`src/rtl/maxpool_2x2_stream.sv`:
```
// maxpool_2x2_stream: streaming 2x2 stride-2 RGB max-pool with a half-width line buffer of even-row horizontal maxima
module maxpool_2x2_stream #(
  parameter int DATA_W = 16,
  parameter int IMG_W  = 54,
  parameter int IMG_H  = 54
) (
  input  logic              clk,
  input  logic              rst,
  input  logic              relu_ack,
  input  logic [DATA_W-1:0] ReLU_in_R,
  input  logic [DATA_W-1:0] ReLU_in_G,
  input  logic [DATA_W-1:0] ReLU_in_B,
  output logic [DATA_W-1:0] pool_o_R,
  output logic [DATA_W-1:0] pool_o_G,
  output logic [DATA_W-1:0] pool_o_B,
  output logic              pool_ack,
  output logic              frame_done
);
  localparam int CW = $clog2(IMG_W);
  localparam int RW = $clog2(IMG_H);
  localparam int LD = IMG_W / 2;
  localparam int LW = LD > 1 ? $clog2(LD) : 1;
  typedef enum logic {EVEN_ROW, ODD_ROW} state_t;
  state_t state;
  logic [CW-1:0] col;
  logic [RW-1:0] row;
  logic [LW-1:0] lb_idx;
  logic [3*DATA_W-1:0] linebuf [LD];
  logic [2:0][DATA_W-1:0] in_v, h_reg, hmax, lb_v, pmax;
  logic last_col, last_row;
  assign in_v = {ReLU_in_R, ReLU_in_G, ReLU_in_B};
  assign lb_idx = LW'(col >> 1);
  assign lb_v = linebuf[lb_idx];
  assign last_col = col == CW'(IMG_W - 1);
  assign last_row = row == RW'(IMG_H - 1);
  for (genvar c = 0; c < 3; c++) begin : g_ch
    assign hmax[c] = in_v[c] > h_reg[c] ? in_v[c] : h_reg[c];
    assign pmax[c] = lb_v[c] > hmax[c] ? lb_v[c] : hmax[c];
  end
  always_ff @(posedge clk)
    if (!rst && relu_ack && col[0] && state == EVEN_ROW) linebuf[lb_idx] <= hmax;
  always_ff @(posedge clk) begin
    if (rst) begin
      {pool_o_R, pool_o_G, pool_o_B} <= '0;
      pool_ack <= 1'b0;
      frame_done <= 1'b0;
      col <= '0;
      row <= '0;
      state <= EVEN_ROW;
    end else begin
      pool_ack <= 1'b0;
      frame_done <= 1'b0;
      if (relu_ack) begin
        if (!col[0]) h_reg <= in_v;
        if (col[0] && state == ODD_ROW) begin
          {pool_o_R, pool_o_G, pool_o_B} <= pmax;
          pool_ack <= 1'b1;
          frame_done <= last_col && last_row;
        end
        col <= last_col ? '0 : col + 1'b1;
        if (last_col) begin
          row <= last_row ? '0 : row + 1'b1;
          state <= state == EVEN_ROW ? ODD_ROW : EVEN_ROW;
        end
      end
    end
  end
endmodule

```
`config.mk`:
```
export PLATFORM = ihp-sg13g2
export DESIGN_NAME = maxpool_2x2_stream
export DESIGN_NICKNAME = d
export VERILOG_FILES = /design/src/rtl/maxpool_2x2_stream.sv
export SDC_FILE = /design/constraint.sdc
export NUM_CORES = 1
export LEC_CHECK = 0
export BUFFER_PORTS_ARGS = -buffer_cell sg13g2_buf_2
export CORE_ASPECT_RATIO = 0.9
export CORE_MARGIN = 17
export CORE_UTILIZATION = 49
export DETAILED_ROUTE_END_ITERATION = 16
export GPL_TIMING_DRIVEN = 0
export PLACE_DENSITY = 0.75
export SLEW_MARGIN = 20
export SYNTH_ARGS = -nofsm -noshare
export SYNTH_HDL_FRONTEND = slang
export SYNTH_SLANG_ARGS = --single-unit
```
`constraint.sdc`:
```
create_clock -name clk -period 4.55 [get_ports clk]
set_input_delay 1.1375 -clock clk [delete_from_list [all_inputs] [get_ports clk]]
set_output_delay 1.1375 -clock clk [all_outputs]
set_load 0.1 [all_outputs]
```
* Word level (Yosys, flattened, before mapping)
Memories as Yosys holds them, arrays and structs flattened. A register that Yosys moved wholly into a read port is not among the register bits.
Index checks and enable logic that the tools add are counted.
Widths: inputs -> output; s select.
** Storage, ports and cells
- RAM bits :: 1296
- Logic and storage cells :: 52
- Input bits :: 51
- Output and inout bits :: 50
- Memories :: 1
- Register bits :: 111
** Operators by class
- Add/subtract/negate cells :: 2
- Magnitude comparators :: 6
- Bitwise gates (word level) :: 5
- Mux-type cells :: 14
- Reduce and logical (&&, ||, !) cells :: 11
- Eq/ne operators :: 2
** Memory list
- linebuf :: depth 27, bits a word 48, rd ports 1, clocked after memory_dff 1, wr ports 1, RTL line 28 : logic [3*DATA_W-1:0] linebuf [LD];
** Operators with widths (number)
- $gt 16x16->1 :: 6
- $mux 16 :: 6
- $add 6x1->6 const B :: 2
- $eq 6x6->1 const B :: 2
- $mux 6 :: 2
- $mux 5 :: 2
- $logic_and 1x1->1 :: 5
- $not 1->1 :: 5
- $mux 1 :: 4
- $reduce_and 2->1 :: 2
- $reduce_and 3->1 :: 1
- $reduce_or 3->1 :: 1
- $reduce_or 2->1 :: 1
- $logic_not 1->1 :: 1

* Longest topological paths before layout
Gate-level depths: netlist of run 1.
- Depth after elaboration :: 6
- Gate-level depth with buffers :: 22
- Gate-level depth less buffers :: 13

* Worst setup path before layout of run 1
Ideal clock, no wire load.
- Kind :: input-to-reg
- From :: input port ReLU_in_G[8]
- To :: register pool_o_G[10]
- Arrival time :: 3.414 ns
- Stages :: 21
- Path buffers :: 8
- Data required time :: 4.427 ns
- Setup time :: 0.123 ns
- Slack :: 1.013 ns
- Cells stage by stage :: buf_8 -> xnor2_1 -> nand4_1 -> buf_4 -> or3_1 -> buf_4 -> or4_1 -> buf_4 -> and3_1 -> a221oi_1 -> buf_4 -> xnor2_1 -> nor4_2 -> nand4_1 -> nor4_2 -> buf_8 -> and2_2 -> buf_8 -> buf_16 -> a22oi_1 -> nand3_1
** On the way
- Cells in the longest elaborated chain, start to end :: 4
** Ends and longest elaborated chain
- start, declared :: RTL line 11 : input logic [DATA_W-1:0] ReLU_in_G,
- $gt 16x16->1 :: RTL line 37 : assign hmax[c] = in_v[c] > h_reg[c] ? in_v[c] : h_reg[c];
- $mux 16 * :: RTL line 37
- $gt 16x16->1 :: RTL line 38 : assign pmax[c] = lb_v[c] > hmax[c] ? lb_v[c] : hmax[c];
- $mux 16 * :: RTL line 38
- end signal, assigned :: RTL line 56 : {pool_o_R, pool_o_G, pool_o_B} <= pmax;
- end, declared :: RTL line 14 : output logic [DATA_W-1:0] pool_o_G,
Every way passes the cells marked *; elsewhere a longest branch is shown, timed or not.
A chain may end at the register's enable or synchronous reset.

==> results of run 1 <==
[final cells by class]
cell class | count | area share [%]
multi-input cells | 4265 | 31.72
tie cells | 1412 | 6.723
flip-flops and latches | 1412 | 45.38
plain buffers | 801 | 5.140
inverters | 89 | 0.3202
repair buffers | 652 | 3.528
clock buffers | 242 | 7.187
clock inverters | 1 | 0.003571
[cells in the final DEF, fill, tap and decap left out, types with 2 or more instances in the layout]
cell type / Yosys / layout
sg13g2_a221oi_1: 62 / 62
sg13g2_and2_1: 59 / 59
sg13g2_nand2b_1: 93 / 93
sg13g2_nand3_1: 60 / 60
sg13g2_buf_1: 555 / 1054
sg13g2_nand2_2: 1 / 2
sg13g2_nor4_1: 47 / 46
sg13g2_nor3_2: 2 / 2
sg13g2_or4_1: 19 / 19
sg13g2_or2_1: 10 / 10
sg13g2_nand2_1: 1461 / 1460
sg13g2_a22oi_1: 44 / 44
sg13g2_a21o_1: 30 / 30
sg13g2_xor2_1: 18 / 18
sg13g2_and3_1: 24 / 24
sg13g2_nand3b_1: 29 / 29
sg13g2_dfrbpq_1: 1412 / 1412
sg13g2_nand4_1: 28 / 28
sg13g2_a21oi_2: 2 / 3
sg13g2_inv_1: 87 / 88
sg13g2_inv_2: 2 / 2
sg13g2_buf_16: 4 / 245
sg13g2_o21ai_1: 1447 / 1447
sg13g2_mux4_1: 340 / 340
sg13g2_buf_8: 65 / 75
sg13g2_a21oi_1: 123 / 122
sg13g2_and4_1: 15 / 15
sg13g2_nor2b_1: 30 / 30
sg13g2_mux2_1: 125 / 125
sg13g2_xnor2_1: 33 / 33
sg13g2_buf_2: 92 / 188
sg13g2_tiehi: 1 / 1412
sg13g2_nor4_2: 6 / 7
sg13g2_nor2_1: 103 / 103
sg13g2_buf_4: 85 / 133
sg13g2_or3_1: 10 / 10
sg13g2_nor3_1: 40 / 40
[worst min-delay path by stage]
stage	slack (ns)	startpoint	end	cells past startpoint
floorplan	0.26	linebuf[1][4]	linebuf[1][4]	2
global placement	0.27	linebuf[5][5]	linebuf[5][5]	2
detailed placement	0.28	linebuf[26][7]	linebuf[26][7]	2
CTS	0.28	linebuf[3][29]	linebuf[3][29]	2
global route	0.29	linebuf[20][19]	linebuf[20][19]	2
finish	0.28	linebuf[17][14]	linebuf[17][14]	2
[through the flow]
stage | area (µm²) | hold WS (ns) | instances | setup WS, ns | TNS (ns)
2_1_floorplan | 136000 | 0.2604 | 7979 | 1.013 | 0
3_3_place_gp | 136600 | 0.2700 | 8041 | 0.6737 | 0
3_5_place_dp | 140800 | 0.2755 | 8623 | -2.427 | -91.62
4_1_cts | 152200 | 0.2822 | 8871 | 0.0002358 | 0
5_1_grt | 152400 | 0.2904 | 8874 | -0.003003 | -0.003003
6_report | 152400 | 0.2793 | 8874 | 0.08720 | 0
[logic make-up after synthesis]
kind of cell,synth area share [%]
xor gates and xnor gates,0.5884
DFF,54.98
AOI/OAI and AO/OA,12.74
other,0.005769
muxes,12.10
buffers and inverters,6.597
and+or+nand+nor,12.98
[layer usage]
metal	track usage, %	wire length [µm]	part of all wire, %
Metal3	29.60	188600	45
Metal2	36.99	166400	40
Metal5	0.9767	8929	2.2
Metal4	3.804	50900	12
[power by group]
| group | total, µW | internal, µW | switching [µW] |
|---|---|---|---|
| Combinational | 4870 | 1660 | 3210 |
| Clock | 11700 | 7720 | 4000 |
| Sequential | 17500 | 17300 | 143 |
[worst max-delay path: cells and delay by family, from the launching register on]
family | cells | cell delay (ns)
flip-flops | 1 | 0.18
AND/OR/NAND/NOR | 4 | 0.52
multiplexers | 1 | 0.19
AO/OA/AOI/OAI | 5 | 1.09
buffers and inverters | 15 | 2.29
[repair_timing]
action	4_1_cts	5_1_grt
pin swaps	6	8
resized for setup	117	34
cloned	0	0
setup buffers	5	3
setup endpoints to repair	45	31
hold buffers	0	0
==> run_summary.xml, run 1 <==
<?xml version="1.0" encoding="UTF-8"?>
<metrics>
  <group name="finish">
    <metric name="final_core_utilization" unit="%">59.96</metric>
    <metric name="post_route_cells_drive_above_1_share" unit="%">7.449</metric>
    <metric name="synthesis_to_layout_area_growth" unit="%">21.16</metric>
    <metric name="antennaDiodeCount" unit="">0</metric>
    <metric name="fin_nets" unit="">8910</metric>
    <metric name="largest_register_ffs" unit="">1296</metric>
    <metric name="layout.filler_cells" unit="">12340</metric>
    <metric name="ff_latch_area" unit="µm²">69170</metric>
    <metric name="multiInputGateArea" unit="µm²">48350</metric>
  </group>
  <group name="clocking">
    <metric name="clkLatencyLatePin" unit="ns">0.47</metric>
    <metric name="htreeDepth" unit="">5</metric>
    <metric name="tritoncts" unit="">built</metric>
    <metric name="clk_root_buffer_cell" unit="">sg13g2_buf_16</metric>
    <metric name="maximum_buffer_depth_of_the_clock_tree" unit="">4</metric>
    <metric name="cts_made_buffers" unit="">226</metric>
    <metric name="clock_pin_slew_of_the_registers_on_the_worst_case_setup_and_hold_paths" unit="ns">0.02</metric>
    <metric name="cts_num_sinks" unit="">1412</metric>
  </group>
  <group name="grt">
    <metric name="track_usage" unit="%">17.64</metric>
    <metric name="first_global_vias" unit="">58170</metric>
    <metric name="grt_overflow_total" unit="">0</metric>
    <metric name="grt_max_degree" unit="">17</metric>
    <metric name="grt_antenna_before_repair" unit="">8</metric>
    <metric name="wire_length_of_the_first_global_routing_pass" unit="µm">557800</metric>
  </group>
  <group name="critical_path">
    <metric name="reg2reg_depth" unit="">25</metric>
    <metric name="worst_setup_path_start_kind" unit="">flop</metric>
    <metric name="critPathCapture" unit="">pool_o_R[12]</metric>
    <metric name="crit_arrival" unit="ns">4.73</metric>
    <metric name="critPathKind" unit="">reg -&gt; reg</metric>
    <metric name="crit_slowest_cell" unit="">sg13g2_o21ai_1</metric>
    <metric name="setup.worst_path.end_class" unit="">flop</metric>
    <metric name="worst_path_most_repeated_cell" unit="">sg13g2_buf_4</metric>
    <metric name="cp_max_fo" unit="">8</metric>
    <metric name="critical_path.reg2reg.endpoint" unit="">pool_o_R[12]</metric>
    <metric name="worst_ep_required_time" unit="ns">4.82</metric>
    <metric name="rrSetupSlack" unit="ns">0.09</metric>
    <metric name="worst_path_largest_cell_delay" unit="ns">0.35</metric>
  </group>
  <group name="pwr">
    <metric name="power_density" unit="nW/µm²">223.5</metric>
    <metric name="total_power" unit="µW">34070</metric>
    <metric name="static_leakage" unit="µW">7.417</metric>
    <metric name="max-vdd-ir-drop" unit="µV">10870</metric>
  </group>
  <group name="synth">
    <metric name="synthTopCellsByCount" unit="">1461 x sg13g2_nand2_1, 1447 x sg13g2_o21ai_1, 1412 x sg13g2_dfrbpq_1</metric>
    <metric name="syn_inst" unit="">6568</metric>
    <metric name="yosysTopAreaCell" unit="">sg13g2_dfrbpq_1</metric>
    <metric name="synth_area_per_cell" unit="µm²">19.15</metric>
    <metric name="synth.cell_area" unit="µm²">125800</metric>
    <metric name="synth.lib_cells_used.distinct" unit="">41</metric>
    <metric name="synthFlopType" unit="">sg13g2_dfrbpq_1</metric>
    <metric name="yosys-top-cells-area" unit="">sg13g2_dfrbpq_1 55%, sg13g2_o21ai_1 10%, sg13g2_mux4_1 10%</metric>
    <metric name="ys_warn_count" unit="">1</metric>
    <metric name="synth-seq-area-share" unit="%">54.98</metric>
    <metric name="netlist.area_leader.share" unit="%">54.98</metric>
    <metric name="ys_seq_elements" unit="">1412</metric>
    <metric name="yosysMostFrequentCell" unit="">sg13g2_nand2_1</metric>
  </group>
  <group name="sta">
    <metric name="fin_skew" unit="ns">0.04235</metric>
    <metric name="report.final.hold_viol_count" unit="">0</metric>
    <metric name="max_freq" unit="GHz">0.2241</metric>
    <metric name="slew-limit-headroom" unit="%">59.30</metric>
    <metric name="fin_crit" unit="ns">4.463</metric>
    <metric name="finalSetupViolCount" unit="">0</metric>
    <metric name="max_slew.worst_pin.slew" unit="ns">1.020</metric>
    <metric name="drv_fanout" unit="">1</metric>
    <metric name="final_max_slew_viol_count" unit="">0</metric>
    <metric name="layout_worst_path_cycle_share" unit="%">98.08</metric>
  </group>
  <group name="drt">
    <metric name="detailedRoute.firstIterationViolations" unit="">6945</metric>
    <metric name="number_of_iterations_in_the_first_detailed_routing_pass" unit="">5</metric>
    <metric name="drt-vias-per-instance" unit="">6.995</metric>
    <metric name="route.vias.total" unit="">62080</metric>
    <metric name="remaining_design_rule_violation_count" unit="">0</metric>
    <metric name="post_drt_wl_per_cell" unit="µm">46.74</metric>
    <metric name="postRouteAntennaNets" unit="">0</metric>
    <metric name="totalWireLength" unit="µm">414800</metric>
  </group>
  <group name="worst_hold_path">
    <metric name="min_path_type" unit="">reg -&gt; reg</metric>
  </group>
  <group name="place">
    <metric name="place.detailed.hpwl" unit="µm">329300</metric>
    <metric name="io_buffer_count" unit="">62</metric>
    <metric name="finalWeightedCongestion" unit="">0.5366</metric>
  </group>
  <group name="floorplan">
    <metric name="design.core.area" unit="µm²">254200</metric>
    <metric name="starting_density_of_the_core" unit="%">49.49</metric>
    <metric name="number_of_standard_cell_rows_in_the_floorplan" unit="">126</metric>
    <metric name="floorplan.io_pins" unit="">101</metric>
    <metric name="die_w" unit="µm">568.1</metric>
    <metric name="die_y" unit="µm">514.7</metric>
    <metric name="tapcell.inserted" unit="">0</metric>
    <metric name="design.die.area" unit="µm²">292400</metric>
  </group>
  <group name="job">
    <metric name="maxCapViolCount" unit="">0</metric>
  </group>
  <group name="run_status">
    <metric name="violations" unit="">max-fanout violations</metric>
    <metric name="run_status" unit="">complete, but fails checks</metric>
  </group>
</metrics>
Note: power is estimated with default switching activity, not from simulation.
==> run 2: changes to the inputs <==
--- a/config.mk
+++ b/config.mk
@@ -5,6 +5,7 @@
 export SDC_FILE = /design/constraint.sdc
 export NUM_CORES = 1
 export LEC_CHECK = 0
+export ABC_AREA = 1
 export BUFFER_PORTS_ARGS = -buffer_cell sg13g2_buf_2
 export CORE_ASPECT_RATIO = 0.9
 export CORE_MARGIN = 17
==> run 2 against run 1 <==
  * The flow finishes with violations (max-fanout violations, negative setup slack)
  * Combinational power shrank 9.9%
  * Clock skew shrank 0.031 ns
  * Area after synthesis is 3.5% higher
  * Sequential share of layout area decreased by 1.6 points
  * Power down 1.6%
  * Global-route usage increased by 6.3 points
  * Hold slack gained 0.0076 ns
  * Largest cell class unchanged
==> run_summary.xml, run 2 <==
<?xml version="1.0" encoding="UTF-8"?>
<metrics>
  <group name="worst_hold_path">
    <metric name="holdPathStages" unit="">2</metric>
    <metric name="hold_path_endpoint" unit="">linebuf[8][17]</metric>
    <metric name="holdCritStartpoint" unit="">linebuf[8][17]</metric>
    <metric name="min_path_type" unit="">reg -&gt; reg</metric>
  </group>
  <group name="critical_path">
    <metric name="worst_path_largest_cell_delay" unit="ns">0.37</metric>
    <metric name="crit_slowest_cell" unit="">sg13g2_buf_2</metric>
    <metric name="critPathKind" unit="">reg -&gt; reg</metric>
    <metric name="reg2reg_depth" unit="">28</metric>
    <metric name="worst_setup_path_start_kind" unit="">flop</metric>
    <metric name="worst_ep_required_time" unit="ns">4.87</metric>
    <metric name="cp_max_fo" unit="">8</metric>
    <metric name="setup.worst_path.end_class" unit="">flop</metric>
    <metric name="critical_path.reg2reg.endpoint" unit="">pool_o_R[14]</metric>
    <metric name="rrSetupSlack" unit="ns">-0.13</metric>
    <metric name="crit_arrival" unit="ns">5.00</metric>
  </group>
  <group name="sta">
    <metric name="report.final.hold_viol_count" unit="">0</metric>
    <metric name="max_slew.worst_pin.slew" unit="ns">0.9600</metric>
    <metric name="final.setup.worst_slack" unit="ns">-0.1331</metric>
    <metric name="final_max_slew_viol_count" unit="">0</metric>
    <metric name="finalSetupViolCount" unit="">25</metric>
    <metric name="slew-limit-headroom" unit="%">61.71</metric>
    <metric name="setup_tns" unit="ns">-2.277</metric>
    <metric name="layout_worst_path_cycle_share" unit="%">102.9</metric>
    <metric name="drv_fanout" unit="">5</metric>
    <metric name="fin_crit" unit="ns">4.683</metric>
    <metric name="fin_skew" unit="ns">0.01173</metric>
    <metric name="max_freq" unit="GHz">0.2135</metric>
  </group>
  <group name="floorplan">
    <metric name="design.core.area" unit="µm²">262700</metric>
    <metric name="starting_density_of_the_core" unit="%">49.59</metric>
    <metric name="number_of_standard_cell_rows_in_the_floorplan" unit="">128</metric>
    <metric name="floorplan.io_pins" unit="">101</metric>
    <metric name="die_y" unit="µm">523.1</metric>
    <metric name="die_w" unit="µm">577.5</metric>
    <metric name="design.die.area" unit="µm²">302100</metric>
    <metric name="tapcell.inserted" unit="">0</metric>
  </group>
  <group name="job">
    <metric name="maxCapViolCount" unit="">0</metric>
  </group>
  <group name="drt">
    <metric name="number_of_iterations_in_the_first_detailed_routing_pass" unit="">5</metric>
    <metric name="post_drt_wl_per_cell" unit="µm">53.83</metric>
    <metric name="remaining_design_rule_violation_count" unit="">0</metric>
    <metric name="drt-vias-per-instance" unit="">7.214</metric>
    <metric name="postRouteAntennaNets" unit="">0</metric>
    <metric name="route.vias.total" unit="">77860</metric>
    <metric name="detailedRoute.firstIterationViolations" unit="">10670</metric>
    <metric name="totalWireLength" unit="µm">581000</metric>
  </group>
  <group name="finish">
    <metric name="mostFrequentLayoutCells" unit="">1412 x sg13g2_dfrbpq_1, 1412 x sg13g2_tiehi, 1400 x sg13g2_o21ai_1, 1396 x sg13g2_nand2_1, 1114 x sg13g2_a21oi_1</metric>
    <metric name="synthesis_to_layout_area_growth" unit="%">21.32</metric>
    <metric name="largest_register_ffs" unit="">1296</metric>
    <metric name="post_route_cells_drive_above_1_share" unit="%">9.566</metric>
    <metric name="layout.filler_cells" unit="">13630</metric>
    <metric name="fin_nets" unit="">10830</metric>
  </group>
  <group name="place">
    <metric name="io_buffer_count" unit="">96</metric>
    <metric name="finalWeightedCongestion" unit="">0.6689</metric>
    <metric name="place.detailed.hpwl" unit="µm">471100</metric>
  </group>
  <group name="pwr">
    <metric name="max-vdd-ir-drop" unit="µV">7544</metric>
    <metric name="total_power" unit="µW">33540</metric>
    <metric name="power_density" unit="nW/µm²">212.2</metric>
    <metric name="static_leakage" unit="µW">7.499</metric>
  </group>
  <group name="clocking">
    <metric name="htreeDepth" unit="">5</metric>
    <metric name="clk_root_buffer_cell" unit="">sg13g2_buf_16</metric>
    <metric name="clock_pin_slew_of_the_registers_on_the_worst_case_setup_and_hold_paths" unit="ns">0.02</metric>
    <metric name="clkLatencyLatePin" unit="ns">0.46</metric>
    <metric name="tritoncts" unit="">built</metric>
    <metric name="cts_made_buffers" unit="">226</metric>
    <metric name="maximum_buffer_depth_of_the_clock_tree" unit="">4</metric>
    <metric name="cts_num_sinks" unit="">1412</metric>
  </group>
  <group name="grt">
    <metric name="first_global_vias" unit="">68910</metric>
    <metric name="grt_overflow_total" unit="">0</metric>
    <metric name="globalRoutemetal3Util" unit="%">37.65</metric>
    <metric name="grt_antenna_before_repair" unit="">2</metric>
    <metric name="wire_length_of_the_first_global_routing_pass" unit="µm">741100</metric>
    <metric name="track_usage" unit="%">23.89</metric>
    <metric name="grt_util_metal4" unit="%">10.41</metric>
    <metric name="gr-max-usage-layer" unit="">Metal2</metric>
    <metric name="grtUsagemetal2" unit="%">42.82</metric>
    <metric name="grt_max_degree" unit="">17</metric>
  </group>
  <group name="synth">
    <metric name="yosys-top-cells-area" unit="">sg13g2_dfrbpq_1 53%, sg13g2_o21ai_1 9.8%, sg13g2_nand2_1 7.8%</metric>
    <metric name="netlist.area_leader.share" unit="%">53.11</metric>
    <metric name="synthTopCellsByCount" unit="">1412 x sg13g2_dfrbpq_1, 1400 x sg13g2_o21ai_1, 1396 x sg13g2_nand2_1</metric>
    <metric name="synthFlopType" unit="">sg13g2_dfrbpq_1</metric>
    <metric name="ys_warn_count" unit="">1</metric>
    <metric name="synth-seq-area-share" unit="%">53.11</metric>
    <metric name="synth.cell_area" unit="µm²">130300</metric>
    <metric name="syn_inst" unit="">8315</metric>
    <metric name="synth_area_per_cell" unit="µm²">15.66</metric>
    <metric name="ys_seq_elements" unit="">1412</metric>
    <metric name="yosysTopAreaCell" unit="">sg13g2_dfrbpq_1</metric>
    <metric name="yosysMostFrequentCell" unit="">sg13g2_dfrbpq_1</metric>
    <metric name="synth.lib_cells_used.distinct" unit="">36</metric>
  </group>
  <group name="run_status">
    <metric name="violations" unit="">max-fanout violations, negative setup slack</metric>
    <metric name="run_status" unit="">complete, but fails checks</metric>
  </group>
</metrics>
## run 2: cell count changes after synthesis, moves of 122 or more
cell,delta
sg13g2_a21oi_1,+992
sg13g2_nor2_1,+515
sg13g2_nand3_1,+357
sg13g2_inv_1,+341
sg13g2_mux4_1,-340
sg13g2_a21o_1,+159
sg13g2_mux2_1,-122
## run 2: worst max-delay path by stage
stage / depth (start not counted) / slack [ns] / end / start
after floorplan: 28 / 1.42 / pool_o_R[5] / ReLU_in_R[14]
after global placement: 24 / 0.44 / pool_o_B[5] / ReLU_in_B[10]
after detailed placement: 29 / -1.67 / pool_o_B[6] / flop
after CTS: 30 / 0.001 / pool_o_B[5] / flop
after global routing: 24 / -0.01 / pool_o_B[6] / flop
final: 28 / -0.13 / pool_o_R[14] / flop
## run 2: worst max-delay path: cells and delay by family (launching register included)
family | cells | cell delay (ns)
buffers and inverters | 15 | 2.96
AND/OR/NAND/NOR | 9 | 0.84
AO/OA/AOI/OAI | 3 | 0.39
flip-flops | 1 | 0.19
XOR/XNOR | 1 | 0.12
## run 2: area by class of cell
type | instances | area, µm² | area share [%]
inverter | 448 | 2526 | 1.598
sequential | 1412 | 69170 | 43.77
antenna | 5 | 27.22 | 0.01722
timing repair buffer | 820 | 6539 | 4.138
buffer | 812 | 9595 | 6.072
multi-input combinational | 5642 | 48970 | 30.99
tie | 1412 | 10250 | 6.485
clock inverter | 1 | 10.89 | 0.006889
clock buffer | 241 | 10930 | 6.918
## run 2: cells by family after synthesis
logic type / count (synthesis) / share of synthesized area, %
AND/OR/NAND/NOR: 2825 / 17.14
AO/OA/AOI/OAI: 2802 / 20.26
flip-flops: 1412 / 53.11
buffers and inverters: 1260 / 9.305
XOR/XNOR: 12 / 0.1337
multiplexers: 3 / 0.04179
other: 1 / 0.005572
## run 2: metal layers
layer / part of all wire (%) / wire length (µm)
Metal2: 31 / 180900
Metal3: 41 / 238300
Metal4: 19 / 111100
Metal5: 8.7 / 50730
## run 2: stage by stage
step | worst slack, ns | area (µm²) | utilization (%) | hold WS [ns] | std cells
after floorplan | 1.420 | 140500 | - | 0.2651 | 9726
after global placement | 0.4385 | 141400 | 53.82 | 0.2753 | 9822
after detailed placement | -1.672 | 146600 | 55.79 | 0.2795 | 10540
after CTS | 0.001029 | 157800 | 60.09 | 0.2872 | 10780
after global routing | -0.01223 | 158000 | 60.15 | 0.2976 | 10790
final | -0.1331 | 158000 | 60.16 | 0.2869 | 10790
## run 2: what timing repair did
item / 4_1_cts / 5_1_grt
resized for setup: 133 / 44
setup buffers: 5 / 4
setup endpoints to repair: 45 / 25
pin swaps: 2 / 4
hold buffers: 0 / 0
endpoints found under the hold margin: 0 / 0
## run 2: where the power goes
group	switching, µW	internal (µW)
Clock	4120	7710
Combinational	3090	1300
Sequential	130	17200
